--- config.mk ---
export PLATFORM = ihp-sg13g2
export DESIGN_NAME = l2_req_arb
export DESIGN_NICKNAME = d
export VERILOG_FILES = /design/src/rtl/l2_req_arb_pkg.sv /design/src/rtl/l2_req_arb_fifo.sv /design/src/rtl/l2_req_arb.sv
export SDC_FILE = /design/constraint.sdc
export NUM_CORES = 1
export LEC_CHECK = 0
export ABC_AREA = 1
export BUFFER_PORTS_ARGS = -buffer_cell sg13g2_buf_2
export CAP_MARGIN = 20
export CORE_ASPECT_RATIO = 1.4
export CORE_MARGIN = 24
export CORE_UTILIZATION = 41
export CTS_CLUSTER_DIAMETER = 60
export DETAILED_ROUTE_END_ITERATION = 16
export PLACE_DENSITY = 0.66
export REMOVE_ABC_BUFFERS = 1
export SYNTH_ARGS = -nofsm -noshare
export SYNTH_HDL_FRONTEND = slang
export SYNTH_HIERARCHICAL = 1
export SYNTH_SLANG_ARGS = --single-unit
export TNS_END_PERCENT = 1
--- constraint.sdc ---
create_clock -name clk -period 1.5 [get_ports clk]
set_input_delay 0.375 -clock clk [delete_from_list [all_inputs] [get_ports clk]]
set_output_delay 0.375 -clock clk [all_outputs]
set_load 0.01 [all_outputs]
--- src/rtl/l2_req_arb_pkg.sv ---
// Shared types and constants for the L1-to-L2 request arbiter.
// Request payload fields define the default request width.
package l2_req_arb_pkg;

    typedef logic [4:0]  L1_reqid_type;
    typedef logic [2:0]  SC_cmd_type;
    typedef logic [12:0] SC_pcsign_type;
    typedef logic [11:0] SC_poffset_type;
    typedef logic [2:0]  SC_ppaddr_type;

    localparam int L2_ARB_MAXPORTS = 8;
    localparam int L2_REQ_WIDTH    = $bits(L1_reqid_type) + $bits(SC_cmd_type) +
                                     $bits(SC_pcsign_type) + $bits(SC_poffset_type) +
                                     $bits(SC_ppaddr_type);

    localparam logic [6:0] STATS_MAX = 7'd127;

    // Saturating add for the 7-bit statistics counters.
    function automatic logic [6:0] sat_add7(input logic [6:0] a, input logic [3:0] b);
        logic [7:0] sum_s;
        sum_s = {1'b0, a} + {4'b0000, b};
        if (sum_s > {1'b0, STATS_MAX}) begin
            return STATS_MAX;
        end else begin
            return sum_s[6:0];
        end
    endfunction

endpackage

--- src/rtl/l2_req_arb_fifo.sv ---
// Per-port request FIFO: circular buffer with naturally wrapping pointers.
// full/empty are registered so back-pressure never depends on the sender's valid.
module l2_req_fifo
    import l2_req_arb_pkg::*;
#(
    parameter int WIDTH = L2_REQ_WIDTH,
    parameter int DEPTH = 4
) (
    input  logic             clk,
    input  logic             reset,
    input  logic             push,
    input  logic [WIDTH-1:0] push_data,
    input  logic             pop,
    output logic [WIDTH-1:0] pop_data,
    output logic             full,
    output logic             empty
);

    localparam int AW = $clog2(DEPTH);
    localparam logic [AW:0]   CNT_ONE   = (AW+1)'(1);
    localparam logic [AW:0]   CNT_ZERO  = (AW+1)'(0);
    localparam logic [AW:0]   CNT_FULL  = (AW+1)'(DEPTH);
    localparam logic [AW-1:0] PTR_ONE   = AW'(1);
    localparam logic [AW-1:0] PTR_ZERO  = AW'(0);

    logic [WIDTH-1:0] mem_r [DEPTH];
    logic [AW-1:0]    rd_ptr_r;
    logic [AW-1:0]    wr_ptr_r;
    logic [AW:0]      count_r;
    logic [AW:0]      count_nxt_s;
    logic             full_r;
    logic             empty_r;
    logic             do_push_s;
    logic             do_pop_s;

    assign do_push_s = push && !full_r;
    assign do_pop_s  = pop && !empty_r;
    assign pop_data  = mem_r[rd_ptr_r];
    assign full      = full_r;
    assign empty     = empty_r;

    // Next occupancy; a simultaneous push and pop leaves it unchanged.
    always_comb begin
        count_nxt_s = count_r;
        case ({do_push_s, do_pop_s})
            2'b10:   count_nxt_s = count_r + CNT_ONE;
            2'b01:   count_nxt_s = count_r - CNT_ONE;
            default: count_nxt_s = count_r;
        endcase
    end

    // Pointer, occupancy and flag registers.
    always_ff @(posedge clk) begin
        if (!reset) begin
            rd_ptr_r <= PTR_ZERO;
            wr_ptr_r <= PTR_ZERO;
            count_r  <= CNT_ZERO;
            full_r   <= 1'b0;
            empty_r  <= 1'b1;
        end else begin
            if (do_push_s) begin
                wr_ptr_r <= wr_ptr_r + PTR_ONE;
            end
            if (do_pop_s) begin
                rd_ptr_r <= rd_ptr_r + PTR_ONE;
            end
            count_r <= count_nxt_s;
            full_r  <= (count_nxt_s == CNT_FULL);
            empty_r <= (count_nxt_s == CNT_ZERO);
        end
    end

    // Payload storage; contents behind the read pointer are don't-care.
    always_ff @(posedge clk) begin
        if (do_push_s) begin
            mem_r[wr_ptr_r] <= push_data;
        end
    end

endmodule

--- src/rtl/l2_req_arb.sv ---
// Merges NPORTS L1 request channels into one registered L2 request port
// using round-robin arbitration. Optional counters: L2_REQ_ARB_STATS_EN.
module l2_req_arb
    import l2_req_arb_pkg::*;
#(
    parameter int NPORTS = 2,
    parameter int DEPTH  = 4,
    parameter int WIDTH  = L2_REQ_WIDTH,
    parameter int PW     = $clog2(NPORTS)
) (
    input  logic                    clk,
    input  logic                    reset,
    input  logic [NPORTS-1:0]       in_valid,
    output logic [NPORTS-1:0]       in_retry,
    input  logic [NPORTS*WIDTH-1:0] in_data,
    output logic                    out_valid,
    input  logic                    out_retry,
    output logic [WIDTH-1:0]        out_data,
    output logic [PW-1:0]           out_port
`ifdef L2_REQ_ARB_STATS_EN
    ,
    output logic [6:0]              stats_nreqs,
    output logic [6:0]              stats_nstall
`endif
);

    logic [NPORTS-1:0] push_s;
    logic [NPORTS-1:0] pop_s;
    logic [NPORTS-1:0] full_s;
    logic [NPORTS-1:0] empty_s;
    logic [WIDTH-1:0]  head_s [NPORTS];
    logic [PW-1:0]     grant_s;
    logic              grant_vld_s;
    logic              load_s;
    logic [PW-1:0]     last_grant_r;
    logic              out_valid_r;
    logic [WIDTH-1:0]  out_data_r;
    logic [PW-1:0]     out_port_r;

    assign in_retry  = full_s;
    assign push_s    = in_valid & ~full_s;
    assign load_s    = (!out_valid_r || !out_retry) && grant_vld_s;
    assign out_valid = out_valid_r;
    assign out_data  = out_data_r;
    assign out_port  = out_port_r;

    for (genvar p = 0; p < NPORTS; p++) begin : g_fifo
        l2_req_fifo #(
            .WIDTH(WIDTH),
            .DEPTH(DEPTH)
        ) u_fifo (
            .clk      (clk),
            .reset    (reset),
            .push     (push_s[p]),
            .push_data(in_data[p*WIDTH +: WIDTH]),
            .pop      (pop_s[p]),
            .pop_data (head_s[p]),
            .full     (full_s[p]),
            .empty    (empty_s[p])
        );
    end

    // Round-robin search: first non-empty port strictly after last_grant.
    always_comb begin : rr_search
        logic [PW-1:0] cand_s;
        cand_s      = last_grant_r;
        grant_s     = last_grant_r;
        grant_vld_s = 1'b0;
        for (int off = 1; off <= NPORTS; off++) begin
            cand_s = PW'((int'(last_grant_r) + off) % NPORTS);
            if (!grant_vld_s && !empty_s[cand_s]) begin
                grant_vld_s = 1'b1;
                grant_s     = cand_s;
            end else begin
                grant_vld_s = grant_vld_s;
            end
        end
    end

    // Pop only the FIFO whose head is moving into the output stage.
    always_comb begin
        pop_s = {NPORTS{1'b0}};
        if (load_s) begin
            pop_s[grant_s] = 1'b1;
        end else begin
            pop_s = {NPORTS{1'b0}};
        end
    end

    // Output stage: load on grant, clear when drained with nothing pending, else hold.
    always_ff @(posedge clk) begin
        if (!reset) begin
            out_valid_r  <= 1'b0;
            out_data_r   <= {WIDTH{1'b0}};
            out_port_r   <= {PW{1'b0}};
            last_grant_r <= PW'(NPORTS - 1);
        end else if (load_s) begin
            out_valid_r  <= 1'b1;
            out_data_r   <= head_s[grant_s];
            out_port_r   <= grant_s;
            last_grant_r <= grant_s;
        end else if (!out_valid_r || !out_retry) begin
            out_valid_r  <= 1'b0;
        end
    end

`ifdef L2_REQ_ARB_STATS_EN
    logic [6:0] nreqs_r;
    logic [6:0] nstall_r;
    logic [3:0] nacc_s;

    // Number of input transfers this cycle.
    always_comb begin
        nacc_s = 4'd0;
        for (int p = 0; p < NPORTS; p++) begin
            nacc_s = nacc_s + {3'b000, push_s[p]};
        end
    end

    // Saturating request and stall counters.
    always_ff @(posedge clk) begin
        if (!reset) begin
            nreqs_r  <= 7'd0;
            nstall_r <= 7'd0;
        end else begin
            nreqs_r  <= sat_add7(nreqs_r, nacc_s);
            nstall_r <= sat_add7(nstall_r, {3'b000, (out_valid_r && out_retry)});
        end
    end

    assign stats_nreqs  = nreqs_r;
    assign stats_nstall = nstall_r;
`endif

endmodule

# ---- Word level (Yosys, flattened, before mapping)
# Memories as Yosys holds them, arrays and structs flattened. A register that Yosys moved wholly into a read port is not among the register bits.
# Cells that the tools add are included.
dict set report word_totals {
  ff_bits 57
  latchBits 0
  ram_bits 288
  rom_bits 0
  input_bits 77
  out_inout_bits 40
  wordCells 84
  memories 2
}
dict set report op_classes {
  add_sub_neg 10
  mul 0
  n_div 0
  magnitude_cmp 5
  n_eq_ne 6
  n_shift 0
  n_mux 26
  bitwise 3
  reduce_logical 18
}
# name depth width rd rd_ports_with_merged_regs write_ports line
set mem_list {}
lappend mem_list {{g_fifo[0].u_fifo.mem_r} 4 36 1 1 1 l2_req_arb_fifo.sv:26} ;# logic [WIDTH-1:0] mem_r [DEPTH];
lappend mem_list {{g_fifo[1].u_fifo.mem_r} 4 36 1 1 1 l2_req_arb_fifo.sv:26}
# op count
set ops {}
lappend ops {{$mux W36} 3}
lappend ops {{$mux W1} 15}
lappend ops {{$pmux W3 S2} 2}
lappend ops {{$mux W2} 5}
lappend ops {{$add A2 B1 Y2 const B} 4}
lappend ops {{$logic_and A1 B1 Y1} 7}
lappend ops {{$logic_not A1 Y1} 7}
lappend ops {{$add A3 B1 Y3 const B} 2}
lappend ops {{$eq A3 B3 Y1 const B} 2}
lappend ops {{$logic_not A3 Y1} 2}
lappend ops {{$lt A1 B2 Y1 const B} 3}
lappend ops {{$sub A3 B1 Y3 const B} 2}
lappend ops {{$eq A2 B1 Y1 const B} 2}
lappend ops {{$eq A2 B2 Y1 const B} 2}
lappend ops {{$add A1 B1 Y1 const B} 2}
lappend ops {{$and A2 B2 Y2} 1}
lappend ops {{$ge A2 B2 Y1 const B} 1}
lappend ops {{$not A1 Y2} 1}
lappend ops {{$not A2 Y2} 1}
lappend ops {{$reduce_bool A2 Y1} 1}
lappend ops {{$demux W1 S1} 1}
lappend ops {{$ge A1 B1 Y1 const B} 1}
lappend ops {{$logic_or A1 B1 Y1} 1}

# ---- Logic depth before layout (Yosys ltp)
# Gate-level depths: netlist of the first run.
dict set report logic_depth {
  word_depth 15
  mapped_depth 15
}

# ---- Modules after synthesis
# The synthesis of the first run kept the hierarchy.
# module instances cells_each area_per_inst_um2 seq_area_each_um2
set modules_own_cells {}
lappend modules_own_cells {{l2_req_fifo at g_fifo[0].u_fifo} 1 768 12884.5 7593.3}
lappend modules_own_cells {{l2_req_fifo at g_fifo[1].u_fifo} 1 770 12822.8 7593.3}
lappend modules_own_cells {l2_req_arb 1 305 4503.3 1910.6}

# ---- Least setup slack after synthesis of the first run
# Ideal clock, no wire load.
dict set report synth_path {
  path_type {input-to-reg}
  startpoint {input out_retry}
  endpoint {register g_fifo[1].u_fifo.empty_r}
  setup_time_ns 0.117
  t_arrival_ns 1.324
  path_slack_ns 0.059
  stages 14
  n_path_buf 2
  cell_sequence {nand2_1 o21ai_1 buf_8 buf_16 nor2_2 inv_4 nor2_2 nand3_1 nand2_1 nand2_1 nor2b_1 nor2b_2 nand3_1 nand2_1}
}
dict set report synth_between {
  elab_chain_len 8
}
# element line
set synth_lines {}
lappend synth_lines {{from (decl)} l2_req_arb.sv:17} ;# input logic out_retry,
lappend synth_lines {{$logic_not A1 Y1 *} l2_req_arb.sv:42} ;# assign load_s = (!out_valid_r || !out_retry) && grant_vld_s;
lappend synth_lines {{$logic_or A1 B1 Y1 *} l2_req_arb.sv:42}
lappend synth_lines {{$logic_and A1 B1 Y1 *} l2_req_arb.sv:42}
lappend synth_lines {{$mux W2 *} l2_req_arb.sv:83} ;# if (load_s) begin
lappend synth_lines {{net pop_s[1]} l2_req_arb.sv:28} ;# logic [NPORTS-1:0] pop_s;
lappend synth_lines {{$logic_and A1 B1 Y1 *} l2_req_arb_fifo.sv:37} ;# assign do_pop_s = pop && !empty_r;
lappend synth_lines {{$eq A2 B1 Y1 / $eq A2 B2 Y1 (equally long branches)} l2_req_arb_fifo.sv:45} ;# case ({do_push_s, do_pop_s})
lappend synth_lines {{$pmux W3 S2 *} l2_req_arb_fifo.sv:45}
lappend synth_lines {{$logic_not A3 Y1 *} l2_req_arb_fifo.sv:69} ;# empty_r <= (count_nxt_s == CNT_ZERO);
lappend synth_lines {{to (signal assigned)} l2_req_arb_fifo.sv:69}
lappend synth_lines {{to (decl)} l2_req_arb_fifo.sv:32} ;# logic empty_r;
# Mark *: on every way through the listed nets, which the timed path passes. The rest lies on a longest branch.
# A chain may end at the register's enable or synchronous reset.

==> impl_metrics.tcl, run 1 <==
set metrics [dict create \
    synth_warnings 5 \
    holdBufCountCts 0 \
    port-buffer-count 116 \
    max_cap_violations 0 \
    final_cell_mix "nand2_1 (530), dfrbpq_1 (349), tiehi (349)" \
    wl_metal3_um 26810 \
    dr.max_layer_used "Metal4" \
    die_h_um 369.2 \
    wire_per_inst_um 23.95 \
    drv_fanout 0 \
    layout_commonest_cell "nand2_1" \
    worst_path_dominant_cell_family "buffers and inverters" \
    rsz0062_at_grt "false" \
    grt_max_degree 9 \
    min_period_ns 1.345 \
    metal2_length_um 31220 \
    grt_use_total_pct 7.522 \
    syn-instance-count 1843 \
    grt_remaining_overflow 0 \
    holdWs_ns 0.2863 \
    skew_ns 0.006211 \
    rows 84 \
    antenna_found_initial 0 \
    synth-seq-cells 349 \
    criticalPathCategory "reg2reg" \
    crit_path_max_incr_delay_ns 0.24 \
    cp.arrival_ns 1.50 \
    ioPinCount 117 \
    cp-start-kind "register" \
    tightest_slew_ns 0.2764 \
    clkTransAtPathRegs_ns 0.02 \
    hpwlAfterDp_um 46620 \
    drv_slew 0 \
    fillers 4278 \
    die_area_sq_um 102400 \
    drc 0 \
    netlist_area_sq_um 30210 \
    synth_top_area_cell "dfrbpq_1" \
    p_leak_uw 2.438 \
    cts_resized 0 \
    clockRootBuffer "buf_16" \
    antenna_cells 0 \
    wl_um 59350 \
    critPathBufInv 4 \
    h-tree-depth 3 \
    syn-mean-instance-area_sq_um 16.39 \
    initial_core_util_pct 41.56 \
    num_vias 13747 \
    clock_latency_ns 0.28 \
    yosysUniqueCellTypes 27 \
    clock-sinks 349 \
    finalHoldViolations 0 \
    grt_pass1_vias 13961 \
    post-route-period-util_pct 89.65 \
    cts_buffers 54 \
    syn2layout_area_growth_pct 21.58 \
    clock_path_buffers 3 \
    p_total_uw 35450 \
    vias_per_cell 5.548 \
    crit_fanout 8 \
    layout-drive-gt1-share_pct 11.86 \
    setup_tns_ns 0 \
    grt_pass1_wl_um 91750 \
    cts_tree "built" \
    status "finished clean" \
    nWellTaps 0 \
    relSlewSlack_pct 88.98 \
    path_cells "inv_1, buf_8, buf_1, buf_1, nand2_1, a22oi_1, nand3_1, nand2_1, nand2_1, a21oi_1" \
    powerDensity_nw_per_um2 965.0 \
    die_x_um 277.4 \
    max_freq_mhz 743.6 \
    cts_setup_buffers 0 \
    synthTopCellsByArea "dfrbpq_1 (57%), nand2_1 (13%), o21ai_1 (7.6%), a21oi_1 (6.5%), buf_4 (2.9%)" \
    fin_nets 2551 \
    place_congestion 0.4880 \
    ant_nets 0 \
    ys_seq_area_share_pct 56.59 \
    wl_metal4_um 1325 \
    synth_top_area_share_pct 56.59 \
    holdCritPathClass "reg2reg" \
    setup_ws_ns 0.1553 \
    setup_violations 0 \
    dr.pass1.iters 5 \
    drt_iter0_markers 660 \
    worstPathRequired_ns 1.66 \
    vdd_drop_max_mv 25.03 \
    crit_top_cell "nand2_1" \
    end_kind "register" \
    slowest_stage "dfrbpq_1" \
    dpl_worst_slack_ns -0.08040 \
    coreArea_sq_um 72700 \
]
[logic make-up after synthesis]
kind of cell	Yosys count	synth area share, %
buf+inv	236	8.414
xor+xnor	4	0.1922
compound gates	543	16.75
flops	349	56.59
simple gates	708	17.98
other cells	3	0.07207
[registers in the layout, indices dropped and copies added, names as in the netlist, 2 cells and up, named ones only]
| name | cells |
|---|---|
| out_data | 36 |
| g_fifo.u_fifo/mem_r | 288 |
| g_fifo.u_fifo/wr_ptr_r | 4 |
| g_fifo.u_fifo/empty | 2 |
| g_fifo.u_fifo/full | 2 |
| g_fifo.u_fifo/count_r | 6 |
| g_fifo.u_fifo/rd_ptr_r | 4 |
[cells in the mapped netlist]
cell type / n
a21oi_1: 217
a21oi_2: 1
a22oi_1: 72
buf_1: 27
buf_16: 1
buf_2: 21
buf_4: 60
buf_8: 27
dfrbpq_1: 349
inv_1: 86
inv_2: 7
inv_4: 6
inv_8: 1
nand2_1: 530
nand2_2: 10
nand2b_1: 1
nand3_1: 83
nand4_1: 4
nor2_1: 51
nor2_2: 5
nor2b_1: 6
nor2b_2: 4
nor3_1: 12
nor3_2: 2
o21ai_1: 253
tiehi: 3
xnor2_1: 4
[per-stage QoR]
step,utilization (%),std cells,instance area [sq um]
after CTS,50.53,2478,36730
after floorplan,-,2053,30780
after detailed placement,46.84,2418,34050
after global routing,50.53,2478,36730
final,50.53,2478,36730
after global placement,46.84,2418,34050
[tightest hold or removal path: stages, from the launching register on]
cell,delay (ns)
dfrbpq_1,0.17
nand2_1,0.04
o21ai_1,0.04
[final timing paths]
kind	startpoint	to	slack, ns	cells past startpoint
setup / recovery	register	out_data[15]	0.16	10
hold / removal	g_fifo[0].u_fifo/mem_r[2][20]	g_fifo[0].u_fifo/mem_r[2][20]	0.29	2
setup reg to reg	register	out_data[15]	0.16	10
hold reg to reg	g_fifo[0].u_fifo/mem_r[2][20]	g_fifo[0].u_fifo/mem_r[2][20]	0.29	2
[cell type report]
type                            instances  area [sq um]  area share [%]
Tie cell                              349          2533           6.895
Clock inverter                          1         5.443         0.01482
Sequential cell                       349         17100           46.54
Clock buffer                           59          2676           7.285
Timing Repair Buffer                  365          3268           8.896
Multi-Input combinational cell       1255         10550           28.73
Inverter                              100         602.4           1.640
[report_power, final]
part	total, uW	internal, uW	switching [uW]
Combinational	7300	2960	4340
Clock	8560	5720	2840
Sequential	19600	18100	1510
Total	35400	26800	8690
[metal layers]
metal / vias up / track usage [%]
Metal2: 6145 / 18.53
Metal3: 238 / 12.14
Metal4: 0 / 0.008300
Metal1: 7364 / -
Metal5: - / 0
(Power assumes the default switching activity.)
==> run 2, diff against run 1 <==
- clock period: 1.5 -> 1.2 ns (I/O delays scaled with it)
==> run 2 against run 1 <==
  * The flow now finishes with violations (setup timing)
  * Utilization increased by 2.1 points
  * Power is 28% higher
  * Flip-flop and latch count stayed put
  * First-iteration DRC count grew 7.6%
  * Via count rose by 0.73%
  * Maximum frequency grew 4.4%
  * Highest routed layer is now Metal5
  * Final cell count rose by 2.1%
  * Worst setup slack got worse by 0.24 ns
  * Worst hold slack got worse by 0.070 ns
  * Largest power group unchanged
==> impl_metrics.tcl, run 2 (synthesis gave the netlist of run 1 again) <==
set metrics [dict create \
    status "finished with violations" \
    violations "setup timing" \
    clock_path_buffers 3 \
    setup_violations 7 \
    relSlewSlack_pct 92.59 \
    max_cap_violations 0 \
    wl_metal4_um 1383 \
    max_freq_mhz 776.3 \
    dpl_cell_area_sq_um 35330 \
    regMostFlops "g_fifo.u_fifo/mem_r" \
    drt_iter0_markers 710 \
    coreArea_sq_um 72700 \
    wl_metal3_um 26520 \
    rows 84 \
    initial_core_util_pct 41.56 \
    fin_nets 2601 \
    drc 0 \
    die_x_um 277.4 \
    final_core_util_pct 52.67 \
    p_leak_uw 2.379 \
    metal2_length_um 31840 \
    h-tree-depth 3 \
    criticalPathCategory "reg2reg" \
    cp.arrival_ns 1.45 \
    port-buffer-count 116 \
    ant_nets 0 \
    cp-start-kind "register" \
    tightest_slew_ns 0.1858 \
    vdd_drop_max_mv 24.58 \
    wire_per_inst_um 23.62 \
    ioPinCount 117 \
    wl_um 59790 \
    grt_remaining_overflow 0 \
    nWellTaps 0 \
    min_period_ns 1.288 \
    layout-drive-gt1-share_pct 16.40 \
    clock-sinks 349 \
    post-route-period-util_pct 107.3 \
    final_cell_mix "nand2_1 (519), tiehi (349), dfrbpq_1 (342)" \
    clkTransAtPathRegs_ns 0.02 \
    holdCritPathClass "in2reg" \
    antenna_cells 0 \
    drv_slew 0 \
    cts_buffers 54 \
    dr.max_layer_used "Metal5" \
    num_vias 13848 \
    end_kind "register" \
    grt_pass1_vias 14239 \
    cts_tree "built" \
    fillers 4168 \
    holdBufCountCts 0 \
    setup_ws_ns -0.08817 \
    final_cells 2531 \
    largest_register_ffs 288 \
    dpl.cell_count 2460 \
    dpl_worst_slack_ns -0.3063 \
    rr_startpoint "out_valid" \
    reg2reg_to "g_fifo[0].u_fifo/empty" \
    r2r_slack_ns -0.09 \
    finalInstanceArea_sq_um 38290 \
    min-delay-start "reset" \
    grt_max_degree 9 \
    clock_latency_ns 0.28 \
    critPathCapture "g_fifo[0].u_fifo/empty" \
    place_congestion 0.4917 \
    skew_ns 0.005855 \
    worstPathRequired_ns 1.36 \
    antenna_found_initial 0 \
    die_h_um 369.2 \
    die_area_sq_um 102400 \
    crit_start "out_valid" \
    crit_fanout 4 \
    dr.pass1.iters 5 \
    grt_pass1_wl_um 93480 \
    layout_commonest_cell "nand2_1" \
    hpwlAfterDp_um 47140 \
    syn2layout_area_growth_pct 26.74 \
    grt_use_total_pct 7.629 \
    drv_fanout 0 \
    r2r_cells 12 \
    finalHoldViolations 0 \
    clockRootBuffer "buf_16" \
    vias_per_cell 5.471 \
    p_total_uw 45340 \
    powerDensity_nw_per_um2 1184 \
    rsz0062_at_grt "true" \
]
## run 2: worst max-delay path, stage by stage, from the launching register on
cell and delay [ns]:
dfrbpq_2 0.18, nand2_2 0.05, o21ai_1 0.11, buf_2 0.11, nor2b_2 0.07, inv_2 0.04
nor2_2 0.10, nand2_2 0.09, buf_1 0.09, nand2_2 0.05, xnor2_1 0.13, nand3_1 0.11
nand2_1 0.04
## run 2: report_power, final
part           switching [uW]  internal, uW
combinational            5630          4690
sequential               1880         22600
clock                    3490          7040
total                   11000         34300
## run 2: worst min path at each step
stage | to | slack, ns | depth (start not counted)
after floorplan | g_fifo[0].u_fifo/mem_r[0][0] | 0.27 | 2
after global placement | g_fifo[1].u_fifo/mem_r[3][12] | 0.28 | 2
after detailed placement | g_fifo[0].u_fifo/mem_r[0][27] | 0.28 | 2
after CTS | g_fifo[1].u_fifo/empty | 0.18 | 2
after global routing | g_fifo[0].u_fifo/empty | 0.17 | 2
final | g_fifo[0].u_fifo/empty | 0.22 | 2
## run 2: per-layer routing
metal   up-vias  track usage, %
Metal1     7464               -
Metal2     6144           18.68
Metal3      234           12.41
Metal4        6               0
Metal5        -               0
## run 2: layout make-up
| cell class | instances | area (sq um) | area share, % |
|---|---|---|---|
| clock inverter | 5 | 29.03 | 0.07582 |
| sequential | 349 | 17110 | 44.68 |
| multi-input combinational | 1255 | 10630 | 27.75 |
| inverter | 100 | 611.5 | 1.597 |
| clock buffer | 58 | 2631 | 6.871 |
| timing repair buffer | 415 | 4752 | 12.41 |
| tie | 349 | 2533 | 6.615 |
## run 2: through the flow
stage / setup TNS [ns] / hold slack, ns
after floorplan: -304.40 / 0.2680
after global placement: -20.88 / 0.2771
after detailed placement: -29.33 / 0.2803
after CTS: -0.2331 / 0.1765
after global routing: -2.600 / 0.1750
final: -0.4061 / 0.2168
## run 2: timing repair
action                     4_1_cts  5_1_grt
resized for setup               13       56
setup endpoints to repair       56      225
setup buffers                    1        7
pin swaps                        7       40
==> run 3, diff against run 2 <==
- SYNTH_HIERARCHICAL: 1 -> default
==> run 3 against run 2 <==
  * Utilization grew 1.2 points
  * Routed wire length about the same
  * Synthesized area shrank 4.5%
  * Clock skew about the same
  * First-iteration DRC count shrank 17%
  * Non-clock buffer count is 22 lower
  * Sequential power barely moved
  * Final cell count shrank 3.3%
  * Via count down 3.6%
  * The run still ends with setup timing unresolved
  * Maximum frequency grew 5.6%
  * Largest power group unchanged
  * Final area shrank 2.4%
==> impl_metrics.tcl, run 3 <==
set metrics [dict create \
    status "finished with violations" \
    violations "setup timing" \
    powerDensity_nw_per_um2 1215 \
    slowest_stage "dfrbpq_2" \
    wl_um 59850 \
    max_freq_mhz 819.6 \
    syn-instance-count 1777 \
    post-route-period-util_pct 101.7 \
    worst_path_dominant_cell_family "simple AND/OR/NAND/NOR gates" \
    crit_path_max_incr_delay_ns 0.19 \
    tightest_slew_ns 0.2218 \
    fin_nets 2520 \
    holdWs_ns 0.1941 \
    min_period_ns 1.220 \
    drv_slew 0 \
    synth-seq-cells 349 \
    final_core_util_pct 53.92 \
    grt_remaining_overflow 0 \
    synth_top_area_share_pct 59.28 \
    place_congestion 0.4744 \
    drt_iter0_markers 586 \
    max_cap_violations 0 \
    synth_warnings 1 \
    ys_top_cells_by_count "o21ai_1 (461), dfrbpq_1 (349), nand2_1 (330)" \
    vdd_drop_max_mv 39.03 \
    path_cells "nand2_2, nand2_2, nor2_2, buf_1, nand2_1, nand2_2, nand3_1, nand2_1, nor2b_1, nor2b_2, nand3_1, nand2_1" \
    cts_buffers 53 \
    metal2_length_um 31610 \
    end_kind "register" \
    setup_violations 2 \
    critPathBufInv 1 \
    synth_top_area_cell "dfrbpq_1" \
    num_vias 13348 \
    relSlewSlack_pct 91.15 \
    r2r_slack_ns -0.02 \
    wl_metal4_um 932 \
    syn2layout_area_growth_pct 29.63 \
    setup_ws_ns -0.02005 \
    die_h_um 361.8 \
    holdBufCountCts 0 \
    drv_fanout 0 \
    syn-mean-instance-area_sq_um 16.23 \
    coreArea_sq_um 69330 \
    yosysUniqueCellTypes 24 \
    rsz0062_at_grt "true" \
    antenna_found_initial 0 \
    regMostFlops "g_fifo.u_fifo.mem_r" \
    port-buffer-count 116 \
    synthFlopType "dfrbpq_1" \
    antenna_cells 0 \
    clock-sinks 349 \
    clockRootBuffer "buf_16" \
    synth.most_common_cell "o21ai_1" \
    ys_seq_area_share_pct 59.28 \
    clock_latency_ns 0.28 \
    grt_pass1_vias 13715 \
    largest_register_ffs 288 \
    ioPinCount 117 \
    vias_per_cell 5.455 \
    dr.pass1.iters 4 \
    skew_ns 0.006352 \
    nWellTaps 0 \
    clock_path_buffers 3 \
    grt_use_total_pct 7.965 \
    clkTransAtPathRegs_ns 0.02 \
    synthTopCellsByArea "dfrbpq_1 (59%), o21ai_1 (15%), nand2_1 (8.3%), a21oi_1 (3.5%), inv_1 (3.0%)" \
    netlist_area_sq_um 28840 \
    cp.arrival_ns 1.38 \
    ant_nets 0 \
    criticalPathCategory "reg2reg" \
    grt_max_degree 9 \
    fillers 3856 \
    cp-start-kind "register" \
    holdCritPathClass "in2reg" \
    hpwlAfterDp_um 46920 \
    cts_tree "built" \
    dpl_cell_area_sq_um 34640 \
    p_leak_uw 2.233 \
    worstPathRequired_ns 1.36 \
    final_cell_mix "o21ai_1 (461), tiehi (349), dfrbpq_1 (346)" \
    grt_pass1_wl_um 92700 \
    finalInstanceArea_sq_um 37380 \
    drc 0 \
    finalHoldViolations 0 \
    layout-drive-gt1-share_pct 14.63 \
    wl_metal3_um 27300 \
    rows 82 \
    die_x_um 272.2 \
    dr.max_layer_used "Metal5" \
    wire_per_inst_um 24.46 \
    die_area_sq_um 98470 \
    h-tree-depth 3 \
    layout_commonest_cell "o21ai_1" \
    initial_core_util_pct 41.60 \
    crit_fanout 5 \
]
## run 3: cell types whose count changed after synthesis, moves of 24 or more
cell      change
a21oi_1     -107
a221oi_1     +37
a22oi_1      -66
buf_1        +47
buf_2        +32
buf_4        -60
buf_8        -24
inv_1        +72
nand2_1     -200
nand3_1      -73
nor2_1       +67
nor2b_1      +24
o21ai_1     +208
## run 3: cells by family after synthesis
family	synth area share [%]
simple gates	13.52
buf+inv	6.832
other cells	0.02517
xor+xnor	0.2013
flops	59.28
compound gates	20.14
## run 3: path summary, 6_finish.rpt
kind	cells past startpoint	endpoint	start
worst max-delay path	12	g_fifo[1].u_fifo.empty	g_fifo[1].u_fifo.empty
worst min-delay path	3	g_fifo[1].u_fifo.mem_r[3][11]	in_data[47]
worst max register to register	12	g_fifo[1].u_fifo.empty	g_fifo[1].u_fifo.empty
worst min register to register	2	g_fifo[1].u_fifo.mem_r[0][28]	g_fifo[1].u_fifo.mem_r[0][28]
## run 3: per-stage QoR
step	setup slack (ns)	setup TNS, ns	total power, uW	instances
floorplan	-1.873	-333.74	29970	1995
global placement	-0.1341	-21.65	34410	2378
detailed placement	-0.2590	-30.17	34890	2381
CTS	-0.04438	-0.07614	45480	2446
global route	-0.1211	-1.451	47640	2447
finish	-0.02005	-0.02279	45430	2447
## run 3: final cells by class
cell class / instances / area [sq um] / share of cell area [%]
tie: 349 / 2533 / 6.775
inverter: 161 / 887.2 / 2.373
sequential: 349 / 17100 / 45.75
clock inverter: 2 / 12.70 / 0.03397
timing repair buffer: 393 / 4458 / 11.92
clock buffer: 57 / 2586 / 6.916
multi-input combinational: 1136 / 9805 / 26.23
## run 3: timing repair
action	in CTS	in global routing
setup buffers	6	1
gates resized for setup	11	16
pin swaps	8	10
endpoints found under the setup margin	22	68
cloned	0	0
## run 3: worst reg2reg max path: stages, from the launching register on
cell and delay [ns]:
dfrbpq_2 0.19, nand2_2 0.04, nand2_2 0.09, nor2_2 0.10, buf_1 0.08, nand2_1 0.10, nand2_2 0.06, nand3_1 0.10
nand2_1 0.05, nor2b_1 0.05, nor2b_2 0.08, nand3_1 0.11, nand2_1 0.05
## run 3: where the power goes
part / switching [uW] / total [uW] / internal, uW
Combinational: 6030 / 10500 / 4480
Sequential: 1810 / 24500 / 22700
Clock: 3490 / 10400 / 6910
Total: 11300 / 45400 / 34100
## run 3: routing by layer
layer / GRT usage, % / up-vias
Metal2: 19.24 / 5983
Metal1: - / 7179
Metal3: 13.10 / 184
Metal5: 0 / -
Metal4: 0.06461 / 2
